--- config.mk ---
export PLATFORM = ihp-sg13g2
export DESIGN_NAME = cfi_buffer_ctrl_flat
export DESIGN_NICKNAME = d
export VERILOG_FILES = /design/src/rtl/cfi_buffer_ctrl_if.sv /design/src/rtl/cfi_buffer_ctrl.sv /design/src/flat_wrapper.sv
export SDC_FILE = /design/constraint.sdc
export NUM_CORES = 1
export LEC_CHECK = 0
export ABC_AREA = 1
export BUFFER_PORTS_ARGS = -buffer_cell sg13g2_buf_2
export CAP_MARGIN = 20
export CORE_ASPECT_RATIO = 0.8
export CORE_MARGIN = 35
export CORE_UTILIZATION = 60
export DETAILED_ROUTE_END_ITERATION = 7
export GPL_TIMING_DRIVEN = 0
export HOLD_SLACK_MARGIN = 0.05
export PLACE_DENSITY = 0.83
export SLEW_MARGIN = 20
export SYNTH_ARGS = -nofsm -noshare
export SYNTH_HDL_FRONTEND = slang
export SYNTH_SLANG_ARGS = --single-unit
--- constraint.sdc ---
create_clock -name clk_i -period 1.65 [get_ports clk_i]
set_input_delay 0.2475 -clock clk_i [delete_from_list [all_inputs] [get_ports clk_i]]
set_output_delay 0.2475 -clock clk_i [all_outputs]
set_load 0.01 [all_outputs]
--- src/rtl/cfi_buffer_ctrl_if.sv ---
// -----------------------------------------------------------------------------
// cfi_buffer_ctrl_if
// Bus bundle between the commit ports, the control-flow buffer sequencer and
// the CAM-style address buffer.
//   ev_valid  [1:0]        per-port event valid (port 0 is older than port 1)
//   ev_is_ret [1:0]        1 = return (check), 0 = call (record)
//   ev_addr   [1:0][31:0]  call: return address to record; return: target
//   ev_ready               sequencer can take two events this cycle
//   buf_write              one-cycle write strobe into the buffer
//   buf_data  [31:0]       address written into the buffer
//   buf_find  [31:0]       lookup key presented to the buffer
//   buf_hit                buffer lookup result for buf_find, same cycle
// Modports: master = event producer plus buffer side, slave = sequencer.
// -----------------------------------------------------------------------------
interface cfi_buffer_ctrl_if;
  logic [1:0]       ev_valid;
  logic [1:0]       ev_is_ret;
  logic [1:0][31:0] ev_addr;
  logic             ev_ready;
  logic             buf_write;
  logic [31:0]      buf_data;
  logic [31:0]      buf_find;
  logic             buf_hit;

  modport master (
    output ev_valid, ev_is_ret, ev_addr, buf_hit,
    input  ev_ready, buf_write, buf_data, buf_find
  );

  modport slave (
    input  ev_valid, ev_is_ret, ev_addr, buf_hit,
    output ev_ready, buf_write, buf_data, buf_find
  );
endinterface

--- src/rtl/cfi_buffer_ctrl.sv ---
// -----------------------------------------------------------------------------
// cfi_buffer_ctrl
// Sequencer for the control-flow-integrity address buffer. Call/return events
// from two commit ports are queued in program order and drained one per cycle:
// a call writes its return address into the buffer, a return looks its target
// up. A lookup miss latches a sticky violation and halts draining until
// clear_i.
// Ports:
//   clk_i, rst_ni   clock, asynchronous active-low reset
//   enable_i        0: incoming events are ignored, the queue keeps draining
//   clear_i         flush queue, clear sticky flags, back to IDLE
//   bus (slave)     event handshake and buffer write/lookup signals
//   violation_o     sticky: a return target missed the buffer
//   viol_addr_o     target address of the first missing return
//   overflow_o      sticky: event presented while the queue was not ready
//   busy_o          queue non-empty or FSM not IDLE
// -----------------------------------------------------------------------------
module cfi_buffer_ctrl #(
  parameter int QDEPTH_LOG2 = 3
) (
  input  logic             clk_i,
  input  logic             rst_ni,
  input  logic             enable_i,
  input  logic             clear_i,
  cfi_buffer_ctrl_if.slave bus,
  output logic             violation_o,
  output logic [31:0]      viol_addr_o,
  output logic             overflow_o,
  output logic             busy_o
);
  localparam int DEPTH = 1 << QDEPTH_LOG2;
  // Two free slots are needed so both ports can always be accepted together.
  localparam logic [QDEPTH_LOG2:0] READY_MAX = (QDEPTH_LOG2 + 1)'(DEPTH - 2);

  typedef enum logic [1:0] {
    ST_IDLE  = 2'd0,
    ST_DRAIN = 2'd1,
    ST_HALT  = 2'd2
  } state_e;

  state_e                 r_state;
  state_e                 w_state_next;
  logic [QDEPTH_LOG2-1:0] r_wr_ptr;
  logic [QDEPTH_LOG2-1:0] r_rd_ptr;
  logic [QDEPTH_LOG2-1:0] w_wr_idx1;
  logic [QDEPTH_LOG2:0]   r_count;
  logic [QDEPTH_LOG2:0]   w_count_next;
  logic [QDEPTH_LOG2:0]   w_push_ext;
  logic [31:0]            r_q_addr [DEPTH];
  logic                   r_q_ret  [DEPTH];
  logic                   r_violation;
  logic [31:0]            r_viol_addr;
  logic                   r_overflow;
  logic                   w_ready;
  logic                   w_accept;
  logic                   w_pop;
  logic                   w_write;
  logic                   w_head_ret;
  logic [31:0]            w_head_addr;
  logic                   w_miss;
  logic                   w_ovf_event;
  logic [1:0]             w_push_cnt;

  assign w_ready     = (r_count <= READY_MAX) && (r_state != ST_HALT);
  assign w_accept    = enable_i && w_ready && !clear_i;
  assign w_push_cnt  = w_accept ? ({1'b0, bus.ev_valid[0]} + {1'b0, bus.ev_valid[1]}) : 2'd0;
  assign w_push_ext  = {{(QDEPTH_LOG2 - 1){1'b0}}, w_push_cnt};
  // A lone port-1 event takes the slot port 0 would have used.
  assign w_wr_idx1   = r_wr_ptr + {{(QDEPTH_LOG2 - 1){1'b0}}, bus.ev_valid[0]};

  // DRAIN always holds at least one entry, so the head is valid there.
  assign w_pop       = (r_state == ST_DRAIN) && !clear_i;
  assign w_head_ret  = r_q_ret[r_rd_ptr];
  assign w_head_addr = r_q_addr[r_rd_ptr];
  assign w_write     = w_pop && !w_head_ret;
  assign w_miss      = w_pop && w_head_ret && !bus.buf_hit;
  assign w_ovf_event = enable_i && !w_ready && (|bus.ev_valid) && (r_state != ST_HALT) && !clear_i;

  assign w_count_next = r_count + w_push_ext - {{QDEPTH_LOG2{1'b0}}, w_pop};

  assign bus.ev_ready  = w_ready;
  assign bus.buf_write = w_write;
  assign bus.buf_data  = w_write ? w_head_addr : 32'h0000_0000;
  assign bus.buf_find  = (w_pop && w_head_ret) ? w_head_addr : 32'h0000_0000;

  assign violation_o = r_violation;
  assign viol_addr_o = r_viol_addr;
  assign overflow_o  = r_overflow;
  assign busy_o      = (r_count != '0) || (r_state != ST_IDLE);

  // Next-state logic; leaving IDLE on enqueue gives a buffer action one cycle later.
  always_comb begin
    w_state_next = r_state;
    if (clear_i) begin
      w_state_next = ST_IDLE;
    end else begin
      case (r_state)
        ST_IDLE: begin
          if (w_count_next != '0) begin
            w_state_next = ST_DRAIN;
          end else begin
            w_state_next = ST_IDLE;
          end
        end
        ST_DRAIN: begin
          if (w_miss) begin
            w_state_next = ST_HALT;
          end else if (w_count_next == '0) begin
            w_state_next = ST_IDLE;
          end else begin
            w_state_next = ST_DRAIN;
          end
        end
        ST_HALT:  w_state_next = ST_HALT;
        default:  w_state_next = ST_IDLE;
      endcase
    end
  end

  // State, occupancy, pointers and sticky flags.
  always_ff @(posedge clk_i or negedge rst_ni) begin
    if (!rst_ni) begin
      r_state     <= ST_IDLE;
      r_count     <= '0;
      r_wr_ptr    <= '0;
      r_rd_ptr    <= '0;
      r_violation <= 1'b0;
      r_viol_addr <= 32'h0000_0000;
      r_overflow  <= 1'b0;
    end else if (clear_i) begin
      r_state     <= ST_IDLE;
      r_count     <= '0;
      r_wr_ptr    <= '0;
      r_rd_ptr    <= '0;
      r_violation <= 1'b0;
      r_viol_addr <= 32'h0000_0000;
      r_overflow  <= 1'b0;
    end else begin
      r_state  <= w_state_next;
      r_count  <= w_count_next;
      r_wr_ptr <= r_wr_ptr + w_push_ext[QDEPTH_LOG2-1:0];
      if (w_pop) begin
        r_rd_ptr <= r_rd_ptr + {{(QDEPTH_LOG2 - 1){1'b0}}, 1'b1};
      end
      if (w_miss && !r_violation) begin
        r_violation <= 1'b1;
        r_viol_addr <= w_head_addr;
      end
      if (w_ovf_event) begin
        r_overflow <= 1'b1;
      end
    end
  end

  // Queue storage; port 0 lands before port 1 to keep program order.
  always_ff @(posedge clk_i) begin
    if (w_accept && bus.ev_valid[0]) begin
      r_q_addr[r_wr_ptr] <= bus.ev_addr[0];
      r_q_ret[r_wr_ptr]  <= bus.ev_is_ret[0];
    end
    if (w_accept && bus.ev_valid[1]) begin
      r_q_addr[w_wr_idx1] <= bus.ev_addr[1];
      r_q_ret[w_wr_idx1]  <= bus.ev_is_ret[1];
    end
  end
endmodule
--- src/flat_wrapper.sv ---
// flat-port wrapper written by rule: the top's interface ports become plain ports
module cfi_buffer_ctrl_flat 
#(
  parameter int QDEPTH_LOG2 = 3
)
  (clk_i, rst_ni, enable_i, clear_i, violation_o, viol_addr_o, overflow_o, busy_o, bus_ev_valid, bus_ev_is_ret, bus_ev_addr, bus_buf_hit, bus_ev_ready, bus_buf_write, bus_buf_data, bus_buf_find);
  cfi_buffer_ctrl_if bus_i ();
  input  logic clk_i;
  input  logic rst_ni;
  input  logic enable_i;
  input  logic clear_i;
  output logic violation_o;
  output logic [31:0] viol_addr_o;
  output logic overflow_o;
  output logic busy_o;
  input wire logic [$bits(bus_i.ev_valid)-1:0] bus_ev_valid;
  input wire logic [$bits(bus_i.ev_is_ret)-1:0] bus_ev_is_ret;
  input wire logic [$bits(bus_i.ev_addr)-1:0] bus_ev_addr;
  input wire logic [$bits(bus_i.buf_hit)-1:0] bus_buf_hit;
  output wire logic [$bits(bus_i.ev_ready)-1:0] bus_ev_ready;
  output wire logic [$bits(bus_i.buf_write)-1:0] bus_buf_write;
  output wire logic [$bits(bus_i.buf_data)-1:0] bus_buf_data;
  output wire logic [$bits(bus_i.buf_find)-1:0] bus_buf_find;
  assign bus_i.ev_valid = bus_ev_valid;
  assign bus_i.ev_is_ret = bus_ev_is_ret;
  assign bus_i.ev_addr = bus_ev_addr;
  assign bus_i.buf_hit = bus_buf_hit;
  assign bus_ev_ready = bus_i.ev_ready;
  assign bus_buf_write = bus_i.buf_write;
  assign bus_buf_data = bus_i.buf_data;
  assign bus_buf_find = bus_i.buf_find;
  cfi_buffer_ctrl #(.QDEPTH_LOG2(QDEPTH_LOG2)) u_core (.clk_i(clk_i), .rst_ni(rst_ni), .enable_i(enable_i), .clear_i(clear_i), .bus(bus_i), .violation_o(violation_o), .viol_addr_o(viol_addr_o), .overflow_o(overflow_o), .busy_o(busy_o));
endmodule
# ---- Word level (Yosys, flattened, before mapping)
# Memories as Yosys holds them, arrays and structs flattened.
# Index checks and enable logic that the tools add are counted.
dict set report op_classes {
  n_reduce_logical 29
  n_eq_ne 3
  add_sub_neg 6
  n_lt_le_gt_ge 1
  muxes 22
}
# op n
set op_table {}
lappend op_table {{32-bit 2-to-1 mux} 4}
lappend op_table {{1-bit logical AND} 14}
lappend op_table {{1-bit 2-to-1 mux} 10}
lappend op_table {{3-bit 2-to-1 mux} 3}
lappend op_table {{2-bit nonzero test} 4}
lappend op_table {{4-bit nonzero test} 2}
lappend op_table {{2-bit 2-to-1 mux} 3}
lappend op_table {{2-bit case mux with 3 select lines} 1}
lappend op_table {{1-bit logical NOT} 5}
lappend op_table {{4-bit by 2-bit adder with 4-bit output} 1}
lappend op_table {{4-bit by 3-bit <= comparator with 1-bit output, second input constant} 1}
lappend op_table {{4-bit logical NOT} 1}
lappend op_table {{4-bit 2-to-1 mux} 1}
lappend op_table {{4-bit by 1-bit subtractor with 4-bit output} 1}
lappend op_table {{3-bit by 1-bit adder with 3-bit output} 1}
lappend op_table {{3-bit by 1-bit adder with 3-bit output, second input constant} 1}
lappend op_table {{3-bit by 2-bit adder with 3-bit output} 1}
lappend op_table {{1-bit by 1-bit adder with 2-bit output} 1}
lappend op_table {{2-bit by 1-bit == test with 1-bit output, second input constant} 1}
lappend op_table {{2-bit == test, second input constant} 1}
lappend op_table {{2-bit logical NOT} 1}
lappend op_table {{2-bit != test, second input constant} 1}
lappend op_table {{2-bit OR reduction} 1}
lappend op_table {{1-bit logical OR} 1}
dict set report totals {
  ram_bits 264
  in_bits 73
  wordCells 70
  mem_count 2
  reg_bits 46
}
# memory depth word_bits read_ports rd_clocked_by_memory_dff write_ports line_no
set mem_list {}
lappend mem_list {u_core.r_q_addr 8 32 1 0 2 cfi_buffer_ctrl.sv:49} ;# logic [31:0] r_q_addr [DEPTH];
lappend mem_list {u_core.r_q_ret 8 1 1 0 2 cfi_buffer_ctrl.sv:50} ;# logic r_q_ret [DEPTH];

# ---- Logic depth before layout (Yosys ltp)
# Gate-level depths: netlist of the first run.
dict set report logic_depth {
  word_depth 12
  depth_mapped 19
  depth_no_buf 14
}

# ---- Worst setup path before layout of the first run
# No wires, ideal clock.
dict set report synth_path {
  path_kind {input to register}
  start {input port bus_ev_valid[0]}
  end {memory u_core.r_q_addr[5][1]}
  t_arrival_ps 1363
  setup_ps 127
  cell_stages 17
  required_ps 1523
  setup_slack_ps 160
  cell_sequence {buf_4 -> nand2_2 -> nor2_2 -> inv_2 -> nor2_1 -> nand2b_1 -> nor2b_1 -> nand2_1 -> buf_4 -> inv_4 -> buf_8 -> nor2_1 -> buf_4 -> buf_8 -> a21oi_1 -> o21ai_1 -> o21ai_1}
}
# element line_no
set synth_rtl {}
lappend synth_rtl {{from (decl)} flat_wrapper.sv:16} ;# input wire logic [$bits(bus_i.ev_valid)-1:0] bus_ev_valid;
lappend synth_rtl {{to (decl)} cfi_buffer_ctrl.sv:49}

# ---- Worst setup path after layout of the first run
dict set report layout_path {
  start {register u_core.r_rd_ptr[0]}
  end {output port bus_buf_data[4]}
}
dict set report layout_via {
  elab_chain_cells 4
  word_cells_on_any_way 5
}
# element line_no
set layout_lines {}
lappend layout_lines {{from (decl)} cfi_buffer_ctrl.sv:44} ;# logic [QDEPTH_LOG2-1:0] r_rd_ptr;
lappend layout_lines {{from (signal assigned)} cfi_buffer_ctrl.sv:143} ;# r_rd_ptr <= r_rd_ptr + {{(QDEPTH_LOG2 - 1){1'b0}}, 1'b1};
lappend layout_lines {{memory 8 x 1 bit} n/a}
lappend layout_lines {{1-bit logical NOT} cfi_buffer_ctrl.sv:75} ;# assign w_write = w_pop && !w_head_ret;
lappend layout_lines {{1-bit logical AND} cfi_buffer_ctrl.sv:75}
lappend layout_lines {{32-bit 2-to-1 mux *} cfi_buffer_ctrl.sv:83} ;# assign bus.buf_data = w_write ? w_head_addr : 32'h0000_0000;
lappend layout_lines {{to (decl)} flat_wrapper.sv:22} ;# output wire logic [$bits(bus_i.buf_data)-1:0] bus_buf_data;
# Mark *: on every way between the ends. The rest lies on a longest branch, timed or not.

==> impl_results.md, run 1 <==
- Core Region: 0.05106 mm^2
- Flop pwr share: about 43%
- Register Area: between 0.015 and 0.02 mm^2
- DPL Wire Length: 81.10 mm
- CTS Buf Count: 48
- Leading area contributor after synthesis: dfrbpq_1
- Area grow syn2layout: 49.21%
- Htree depth: 3
- Final setup margin: -0.8521 ns
- Int Pwr: 0.02078 W
- Max-fanout violation count: 0
- Proportion of layout cells with a drive suffix above 1: roughly a quarter
- Total gr overflow: 0
- Syn avg cell area: about 15 um^2
- Worst Tran Pin Value: 0.4099 ns
- Post-synthesis cell area: 0.03126 mm^2
- Final setup vio count: 341
- CTS clk-pin slew, worst paths: 0.03 ns
- Top post-synthesis cells by area: dfrbpq_1 (49%), o21ai_1 (15%), inv_1 (5.5%), a22oi_1 (4.7%), a21oi_1 (4.1%)
- Clock Path Buffers: 3
- Gpl congestion: 0.5863
- TAP cells: 0
- Die Width: 325.2 um
- Hold WS: 0.1350 ns
- Vias in the first global route: 19830
- Hold Vio Cnt, Final: 0
- Via count: 25530
- Xor/xnor share of the synthesized area: less than 1%
- Compound-cell area share of the yosys netlist: 27.61%
- DRC violations left: 0
- DR WL/cell: 55.95 um
- Total GRT Usage: about 18%
- RSZ-0062 raised after global routing: yes
- Post-synthesis simple-gate area fraction: 9.684%
- Max_cap viols: 0
- Worst VDD drop: 17.96 mV
- Failing checks: setup timing
- Max Slew Vio Count: 0
- Total Wirelength: 165.7 mm
- Via/cell ratio: between 8 and 9
- Most common cell after layout, fill and taps aside: o21ai_1
- Metal4 wire len: 42.61 mm
- Wl on Metal2: 52.49 mm
- Worst Path Arrival: about 2.3 ns
- Area of the multi-input gates: 0.01239 mm^2
- Largest net degree at the start of global routing: 9
- Routed wl Metal3: 58.95 mm
- Finished Layout Cells: 2962
- Synth cell types: 34
- Clock Skew: between 0.01 and 0.015 ns
- CTS tree: built
- WP data required: 1.40 ns
- Status: finished, violations left
- Clock root buffer: buf_8
- Ant diodes: 0
- Most frequent cells in the layout: o21ai_1 (508), inv_1 (306), dfrbpq_1 (303)
- Cell Rows: between 50 and 60
- First drt pass iteration count: 8
- Post-synthesis register bit count: 310
- Post-DRT Antenna Nets: 0
- Largest family of logic cells by synthesized area: compound AO/OA/AOI/OAI gates
- CP max FO: 8
- Setup CP Type: reg2out
- Tcrit/Tclk final: 151.6%
- Top_reg_cell synth: dfrbpq_1
- # IOs: 174
- Net Sw Frac: 32.80%
- Max Freq: 399.7 MHz
- PortBufs: 105
- Starting density of the core: 61.21%
- Register area share after synthesis: 48.59%
- Clk sink count: between 300 and 400
- Mux cell area share after synthesis: less than 1%
- First-pass GRT wire length: 178.7 mm
- Comb pwr share: 36.0%
- CP Capture Type: output pin
- Cells after Synth: approximately 2100
- Crit path time final: ~2.5 ns
- Placed cell count: 2650
- Clk Latency, worst-skew pair: 0.33 ns
- Post-route setup TNS: -76.81 ns
- Worst hold path class: in2reg
- PD cells: around 660 mW/mm^2
- Net switching power: 0.01015 W
- Die Y: 274.1 um
- Die footprint: 0.08915 mm^2
- Max-slew headroom: approximately 84%
- Detailed Route Iter0 Violations: around 5000
- # fillers: 755
- Worst setup SP type: flip-flop
- Share of the synthesized area in the top cell type: 48.59%
- Lkg Pwr: just under 1000 nW
- Antenna violations before repair: 0
- Clock power frac: 21.2%
- Ys Warns: 1
- Nets: about 3000
## synth_stat cells, types with 14 or more instances
cell        n
inv_2      14
nand2_1   135
nor2_1     76
o21ai_1   508
buf_4      22
a21oi_1   141
nand3_1    38
dfrbpq_1  310
buf_8      21
buf_2      65
a221oi_1   54
and2_1     44
inv_1     315
nand2b_1   37
buf_1     125
a22oi_1   134
a21oi_2    25
## worst paths after layout
kind | start | to | slack (ns) | cells past startpoint
min reg2reg | u_core.r_q_addr[4][17]$_DFFE_PP_ | u_core.r_q_addr[4][17]$_DFFE_PP_ | 0.30 | 2
min | enable_i | u_core.overflow_o$_DFFE_PN0P_ | 0.14 | 3
max in group asynchronous | rst_ni | u_core.r_wr_ptr[2]$_DFF_PN0_ | 0.68 | 4
max reg2reg | u_core.r_rd_ptr[1]$_DFFE_PN0P_ | u_core.viol_addr_o[0]$_DFFE_PN0P_ | -0.61 | 23
max | u_core.r_rd_ptr[0]$_DFFE_PN0P_ | bus_buf_data[4] | -0.85 | 12
min in group asynchronous | rst_ni | u_core.viol_addr_o[7]$_DFFE_PN0P_ | 0.15 | 1
## cells by family (layout without fill, tap and decap cells)
kind of cell,count (synthesis),after routing
AO/OA/AOI/OAI,873,873
buffers and inverters,570,1136
AND/OR/NAND/NOR,369,369
flip-flops,310,310
XOR/XNOR,6,6
multiplexers,4,4
other,1,264
## routing by layer
layer	track usage [%]	up-vias	part of all wire [%]
Metal3	26.88	4495	36
Metal4	6.586	1098	26
Metal2	37.89	11130	32
Metal5	1.999	-	7.0
Metal1	-	8801	-
## state kept, by name, indices dropped and copies added, names as in the netlist
name and flops:
u_core.r_q_addr 256, u_core.viol_addr_o 32, u_core.r_q_ret 8, u_core.r_count 4, u_core.r_rd_ptr 3, u_core.r_wr_ptr 3
u_core.r_state 2, u_core.overflow_o 1, u_core.violation_o 1
## power groups by stage
stage | clock [W] | sequential, W | combinational, W
2_1_floorplan | 0 | 0.0128 | 0.00329
3_3_place_gp | 0 | 0.0128 | 0.00544
3_5_place_dp | 0 | 0.0129 | 0.00587
4_1_cts | 0.00613 | 0.0128 | 0.00853
5_1_grt | 0.00659 | 0.0133 | 0.0110
6_report | 0.00655 | 0.0133 | 0.0111
## worst max-delay path, cell delays in order, from the launching register on
cell	delay (ns)
dfrbpq_1	0.18
buf_8	0.10
buf_16	0.08
buf_16	0.08
buf_16	0.08
buf_16	0.08
buf_8	0.09
buf_16	0.09
a21oi_1	0.25
o21ai_1	0.28
a22oi_1	0.32
and2_1	0.18
buf_2	0.11
## metrics by stage
step                      instance area, um^2  power [W]  utilization [%]  worst slack (ns)
after global placement                  34120    0.01828            66.82           -0.6617
final                                   46640    0.03093            91.34           -0.8521
after detailed placement                35200    0.01876            68.93            -1.202
after floorplan                         33170    0.01606                -            0.1602
after global routing                    46640    0.03086            91.34           -0.7008
after CTS                               42230    0.02749            82.71           -0.3614
## layout make-up
cell class | count | area share, %
Sequential cell | 310 | 32.59
Inverter | 337 | 4.505
Tie cell | 264 | 4.108
Clock buffer | 49 | 4.345
Clock inverter | 1 | 0.01556
Timing Repair Buffer | 537 | 20.03
Buffer | 212 | 7.839
Multi-Input combinational cell | 1252 | 26.57
## timing repair
item	4_1_cts	5_1_grt
hold buffers	0	0
endpoints found under the setup margin	338	342
setup buffers	164	143
pin swaps	99	100
resized for setup	567	419
No activity file was read; power rests on OpenSTA's default activity.
==> run 2, diff against run 1 <==
ABC_AREA = default   (was 1)
==> impl_results.md, run 2 <==
- Largest reg by FF count: u_core.r_q_addr
- Failing checks: setup timing
- Detailed Route Iter0 Violations: 1149 (-77%)
- Metal4 wire len: 6.633 mm (-84%)
- Syn avg cell area: 21.29 um^2 (+45%)
- Final setup vio count: 91 (-73%)
- Status: finished, violations left
- Tot Pwr: 0.02745 W (-11%)
- Total Wirelength: 87.24 mm (-47%)
- DPL Wire Length: 60.94 mm (-25%)
- Worst hold path class: in2reg
- Hold EP: u_core.r_q_addr[3][17]$_DFFE_PP_
- Cells after Synth: 1512 (-29%)
- Max Freq: 532.4 MHz (+33%)
- Largest register FFs: 256 (unchanged)
- Starting density of the core: 60.94% (-0.27 points)
- Die footprint: 0.09117 mm^2 (+2.3%)
- Total GRT Usage: 11.27% (-6.7 points)
- Via count: 14280 (-44%)
- Synth cell count leaders: mux2_1 (389), dfrbpq_1 (310), a22oi_1 (107), nand2_1 (91), o21ai_1 (75)
- Clock Path Buffers: 3 (unchanged)
- RSZ-0062 raised after global routing: yes
- Most common cell after layout, fill and taps aside: mux2_1
- Worst hold start: bus_ev_addr[17]
- Crit path time final: 1.878 ns (-0.6239 ns)
- Hold buffer count at cts: 0 (unchanged)
- Post-synthesis cell area: 0.03218 mm^2 (+3.0%)
- Worst setup SP type: flip-flop
- Reg2Reg Depth: 11 (-52%)
- Max-fanout violation count: 0 (unchanged)
- Routed wl Metal3: 38.22 mm (-35%)
- Antenna violations before repair: 0 (unchanged)
- CTS Buf Count: 48 (unchanged)
- Most common cell in the netlist: mux2_1
- First drt pass iteration count: 5 (-3)
- Clk Latency, worst-skew pair: 0.31 ns (-0.02 ns)
- Post-synthesis register bit count: 310 (unchanged)
- Top post-synthesis cells by area: dfrbpq_1 (47%), mux2_1 (22%), mux4_1 (7.8%), a22oi_1 (3.6%), o21ai_1 (2.1%)
- CTS tree: built
- WP data required: 1.40 ns (about the same)
- Ys Warns: 1 (unchanged)
- Max Slew Vio Count: 0 (unchanged)
- Final setup margin: -0.2282 ns (+0.6239 ns)
- PortBufs: 105 (unchanged)
- Clk sink count: 310 (unchanged)
- Nets: 2167 (-29%)
- Reg2reg end: u_core.viol_addr_o[23]$_DFFE_PN0P_
- Max_cap viols: 0 (unchanged)
- Core Region: 0.05281 mm^2 (+3.4%)
- CP max FO: 5 (-3)
- WHS Path Cells: 3 (unchanged)
- Die Width: 328.9 um (+1.2%)
- FF-to-FF setup slack: -0.06 ns (+0.55 ns)
- DP Worst Slack: -0.7094 ns (+0.4925 ns)
- Clock root buffer: buf_8
- Worst Tran Pin Value: 0.3951 ns (-0.01477 ns)
- TAP cells: 0 (unchanged)
- Lkg Pwr: 1178 nW (+21%)
- Die Y: 277.2 um (+1.1%)
- Setup CP Type: reg2out
- Top_reg_cell synth: dfrbpq_1
- Area grow syn2layout: 26.14%
- Cell Rows: 54 (+1.9%)
- Post-route setup TNS: -12.23 ns (+64.58 ns)
- CTS clk-pin slew, worst paths: 0.03 ns (about the same)
- Wl on Metal2: 42.14 mm (-20%)
- Hold Vio Cnt, Final: 0 (unchanged)
- Final Util: 76.87% (-14 points)
- Total gr overflow: 0 (unchanged)
- CP Capture Type: output pin
- # fillers: 1845 (+140%)
- DR WL/cell: 41.66 um (-26%)
- Hold WS: 0.1604 ns (+0.02544 ns)
- Ant diodes: 0 (unchanged)
- Worst Path Arrival: 1.63 ns (-0.62 ns)
- Via/cell ratio: 6.819 (-21%)
- Share of the synthesized area in the top cell type: 47.19% (-1.4 points)
- PD cells: 676.3 mW/mm^2 (+2.0%)
- First-pass GRT wire length: 116.8 mm (-35%)
- Htree depth: 3 (unchanged)
- Synth cell types: 37 (+8.8%)
- Most frequent cells in the layout: mux2_1 (372), dfrbpq_1 (301), tiehi (264)
- Tcrit/Tclk final: 113.8% (-38 points)
- Largest net degree at the start of global routing: 9 (unchanged)
- Leading area contributor after synthesis: dfrbpq_1
- DRC violations left: 0 (unchanged)
- Gpl congestion: 0.5473 (-6.7%)
- Worst VDD drop: 9.037 mV (-50%)
- Proportion of layout cells with a drive suffix above 1: 22.30% (-4.0 points)
- Max-slew headroom: 84.24% (+0.59 points)
- # IOs: 174 (unchanged)
- Post-DRT Antenna Nets: 0 (unchanged)
- Worst reg2reg path startpoint: u_core.r_rd_ptr[0]$_DFFE_PN0P_
- Register area share after synthesis: 47.19% (-1.4 points)
- Clock Skew: 0.009567 ns (-0.001259 ns)
- Vias in the first global route: 14130 (-29%)
## run 2: final cells by class
cell class | count | area [um^2] | share of cell area, %
clock buffers | 49 | 2027 | 4.992
repair buffers | 277 | 3814 | 9.395
plain buffers | 195 | 3037 | 7.482
multi-input cells | 925 | 14190 | 34.96
clock inverters | 1 | 7.258 | 0.01788
tie cells | 264 | 1916 | 4.720
inverters | 73 | 399.2 | 0.9833
flip-flops and latches | 310 | 15200 | 37.45
## run 2: through the flow
stage | std cells | instance area (um^2)
finish | 2094 | 40600
global route | 2094 | 40600
CTS | 2063 | 39640
detailed placement | 1985 | 35810
global placement | 1880 | 35050
floorplan | 1775 | 34090
## run 2: worst max-delay path, cell delays in order (launching register included)
cell      delay, ns
dfrbpq_2       0.19
buf_8          0.09
mux4_1         0.25
mux2_2         0.19
nor3_2         0.13
buf_8          0.12
buf_1          0.09
buf_8          0.08
and2_1         0.09
buf_2          0.09
## run 2: worst max path at each step
stage / startpoint / to / slack, ns / cells past startpoint
2_1_floorplan: clear_i / u_core.r_q_addr[0][26]$_DFFE_PP_ / 0.13 / 11
3_3_place_gp: u_core.r_rd_ptr[0]$_DFFE_PN0P_ / bus_buf_data[14] / -0.23 / 8
3_5_place_dp: u_core.r_rd_ptr[0]$_DFFE_PN0P_ / bus_buf_find[11] / -0.71 / 9
4_1_cts: u_core.r_rd_ptr[0]$_DFFE_PN0P_ / bus_buf_data[14] / -0.19 / 9
5_1_grt: u_core.r_rd_ptr[0]$_DFFE_PN0P_ / bus_buf_data[0] / -0.31 / 9
6_report: u_core.r_rd_ptr[0]$_DFFE_PN0P_ / bus_buf_data[0] / -0.23 / 9
## run 2: kinds of logic after synthesis
kind of cell	share of synthesized area (%)
mux	29.75
flops	47.19
buf+inv	9.061
simple gates	7.544
compound gates	6.071
xor+xnor	0.3609
other cells	0.02255
## run 2: where the power goes
group / internal [W] / total, W / switching [W]
clock network: 0.00392 / 0.00621 / 0.00229
logic: 0.00503 / 0.00815 / 0.00312
registers: 0.0124 / 0.0131 / 0.000708
total: 0.0213 / 0.0275 / 0.00612
## run 2: metal layers
layer / global-route usage (%) / share of wire [%]
Metal2: 26.62 / 48
Metal3: 18.47 / 44
Metal4: 0.5909 / 7.6
Metal5: 0.1950 / 0.28
## run 2: what timing repair did
item | in CTS | in global routing
gates resized for setup | 253 | 104
pin swaps | 5 | 9
setup buffers | 35 | 33
setup endpoints to repair | 338 | 287
==> run 3, diff against run 2 <==
CORE_UTILIZATION = 47   (was 60)
PLACE_DENSITY = 0.67   (was 0.83)
==> impl_results.md, run 3 (synthesis results as in run 2) <==
- Tcrit/Tclk final: 107.2% (-6.6 points)
- CP max FO: 8 (+3)
- CP Capture Type: output pin
- Die footprint: 0.1102 mm^2 (+21%)
- Net Sw Frac: 21.27% (-1.0 points)
- Detailed Route Iter0 Violations: 637 (-45%)
- PortBufs: 105 (unchanged)
- Largest register FFs: 256 (unchanged)
- Net switching power: 0.005863 W (-4.2%)
- Failing checks: setup timing
- Comb pwr share: 28.8% (-0.9 points)
- Area after DPL: 0.03580 mm^2 (about the same)
- Post-DRT Antenna Nets: 0 (unchanged)
- Max-fanout violation count: 0 (unchanged)
- Crit path time final: 1.770 ns (-0.1087 ns)
- TAP cells: 0 (unchanged)
- Die Width: 362.6 um (+10%)
- Max Slew Vio Count: 0 (unchanged)
- CTS tree: built
- Largest reg by FF count: u_core.r_q_addr
- Hold Vio Cnt, Final: 0 (unchanged)
- Gpl congestion: 0.5013 (-8.4%)
- Total Wirelength: 82.15 mm (-5.8%)
- Ant diodes: 0 (unchanged)
- Starting density of the core: 47.75% (-13 points)
- DP Worst Slack: -0.7398 ns (-0.03035 ns)
- Cell Rows: 61 (+13%)
- Largest net degree at the start of global routing: 11 (+2)
- Vias in the first global route: 13930 (-1.4%)
- Total gr overflow: 0 (unchanged)
- # fillers: 3221 (+75%)
- Clock root buffer: buf_16
- Htree depth: 3 (unchanged)
- Worst hold path class: in2reg
- CTS clk-pin slew, worst paths: 0.03 ns (about the same)
- Clock Path Buffers: 3 (unchanged)
- PD cells: 672.5 mW/mm^2 (-0.55%)
- Max Freq: 565.1 MHz (+6.1%)
- Most frequent cells in the layout: mux2_1 (373), dfrbpq_1 (304), tiehi (264)
- First drt pass iteration count: 4 (-1)
- Status: finished, violations left
- Worst Path Arrival: 1.52 ns (-0.11 ns)
- Clk Latency, worst-skew pair: 0.27 ns (-0.04 ns)
- Final Util: 60.82% (-16 points)
- Total GRT Usage: 9.354% (-1.9 points)
- Core Region: 0.06740 mm^2 (+28%)
- Clock Skew: 0.007733 ns (-0.001834 ns)
- Tot Pwr: 0.02757 W (+0.42%)
- Nets: 2168 (+0.046%)
- Worst VDD drop: 8.279 mV (-8.4%)
- DPL Wire Length: 63.00 mm (+3.4%)
- Hold buffer count at cts: 0 (unchanged)
- Post-route cell area: 0.04099 mm^2 (+0.98%)
- Max_cap viols: 0 (unchanged)
- Final setup vio count: 94 (+3.3%)
- WP data required: 1.40 ns (about the same)
- Worst Tran Pin Value: 0.3499 ns (-0.04525 ns)
- Lkg Pwr: 2027 nW (+72%)
- Proportion of layout cells with a drive suffix above 1: 22.63% (+0.32 points)
- Clk sink count: 310 (unchanged)
- Antenna violations before repair: 1 (+1)
- CTS Buf Count: 48 (unchanged)
- Via/cell ratio: 6.338 (-7.0%)
- Max-slew headroom: 86.05% (+1.8 points)
- Worst setup SP type: flip-flop
- Via count: 13280 (-7.0%)
- Int Pwr: 0.02170 W (+1.8%)
- Setup CP Type: reg2out
- Most common cell after layout, fill and taps aside: mux2_1
- DRC violations left: 0 (unchanged)
- Final setup margin: -0.1195 ns (+0.1087 ns)
- Clock power frac: 24.1% (+1.5 points)
- RSZ-0062 raised after global routing: yes
- First-pass GRT wire length: 117.3 mm (+0.43%)
- Area grow syn2layout: 27.37%
- DR WL/cell: 39.21 um (-5.9%)
- Die Y: 304.1 um (+9.7%)
- Flop pwr share: 47.1% (-0.6 points)
- # IOs: 174 (unchanged)
## run 3: cell types whose count changed in the layout (fill, tap and decap cells not counted), sizes merged
cell	before	now
buf	521	522
## run 3: layer usage
| metal | vias up | global-route usage (%) | wire length, um |
|---|---|---|---|
| Metal5 | - | 0 | 0 |
| Metal4 | 0 | 0.01505 | 1976 |
| Metal3 | 292 | 15.50 | 36690 |
| Metal2 | 6419 | 22.54 | 43490 |
| Metal1 | 6567 | - | - |
## run 3: area by class of cell
cell class | count | area, um^2 | area share, %
Sequential cell | 310 | 15200 | 37.07
Inverter | 73 | 399.2 | 0.9738
Tie cell | 264 | 1916 | 4.674
Timing Repair Buffer | 280 | 4017 | 9.800
Multi-Input combinational cell | 925 | 14210 | 34.66
Clock buffer | 49 | 2223 | 5.422
Clock inverter | 1 | 7.258 | 0.01770
Buffer | 193 | 3026 | 7.383
## run 3: power groups by stage
stage	sequential [W]	combinational, W	clock (W)
after floorplan	0.0128	0.00493	0
after global routing	0.0131	0.00837	0.00692
after detailed placement	0.0130	0.00653	0
after CTS	0.0130	0.00750	0.00665
final	0.0130	0.00794	0.00664
after global placement	0.0130	0.00629	0
## run 3: repair_timing
action                     in CTS  in global routing
pin swaps                       8                 12
setup endpoints to repair     339                285
setup buffers                  44                 26
resized for setup             286                 99
## run 3: worst max-delay path: stages, from the launching register on
cell and delay, ns:
dfrbpq_1 0.18, buf_8 0.09, buf_1 0.10, buf_2 0.10, buf_8 0.08, buf_16 0.09
mux4_1 0.22, mux2_2 0.19, nor2b_2 0.10, buf_2 0.09
## run 3: final timing paths
kind	endpoint	cells past startpoint	slack, ns	from
max	bus_buf_find[18]	9	-0.12	u_core.r_rd_ptr[0]$_DFFE_PN0P_
min	u_core.r_q_addr[3][5]$_DFFE_PP_	3	0.20	bus_ev_addr[5]
max reg2reg	u_core.viol_addr_o[18]$_DFFE_PN0P_	12	-0.04	u_core.r_rd_ptr[0]$_DFFE_PN0P_
min reg2reg	u_core.overflow_o$_DFFE_PN0P_	2	0.28	u_core.overflow_o$_DFFE_PN0P_
max in group asynchronous	u_core.r_wr_ptr[2]$_DFF_PN0_	4	0.67	rst_ni
min in group asynchronous	u_core.violation_o$_DFFE_PN0P_	2	0.36	rst_ni
## run 3: per-stage QoR
stage          std cells  TNS, ns  hold slack, ns
3_3_place_gp        1880   -8.779          0.2775
3_5_place_dp        1984  -165.15          0.2763
5_1_grt             2095   -16.02          0.1689
4_1_cts             2071   -9.126          0.1587
6_report            2095   -6.275          0.2011
2_1_floorplan       1775        0          0.2760
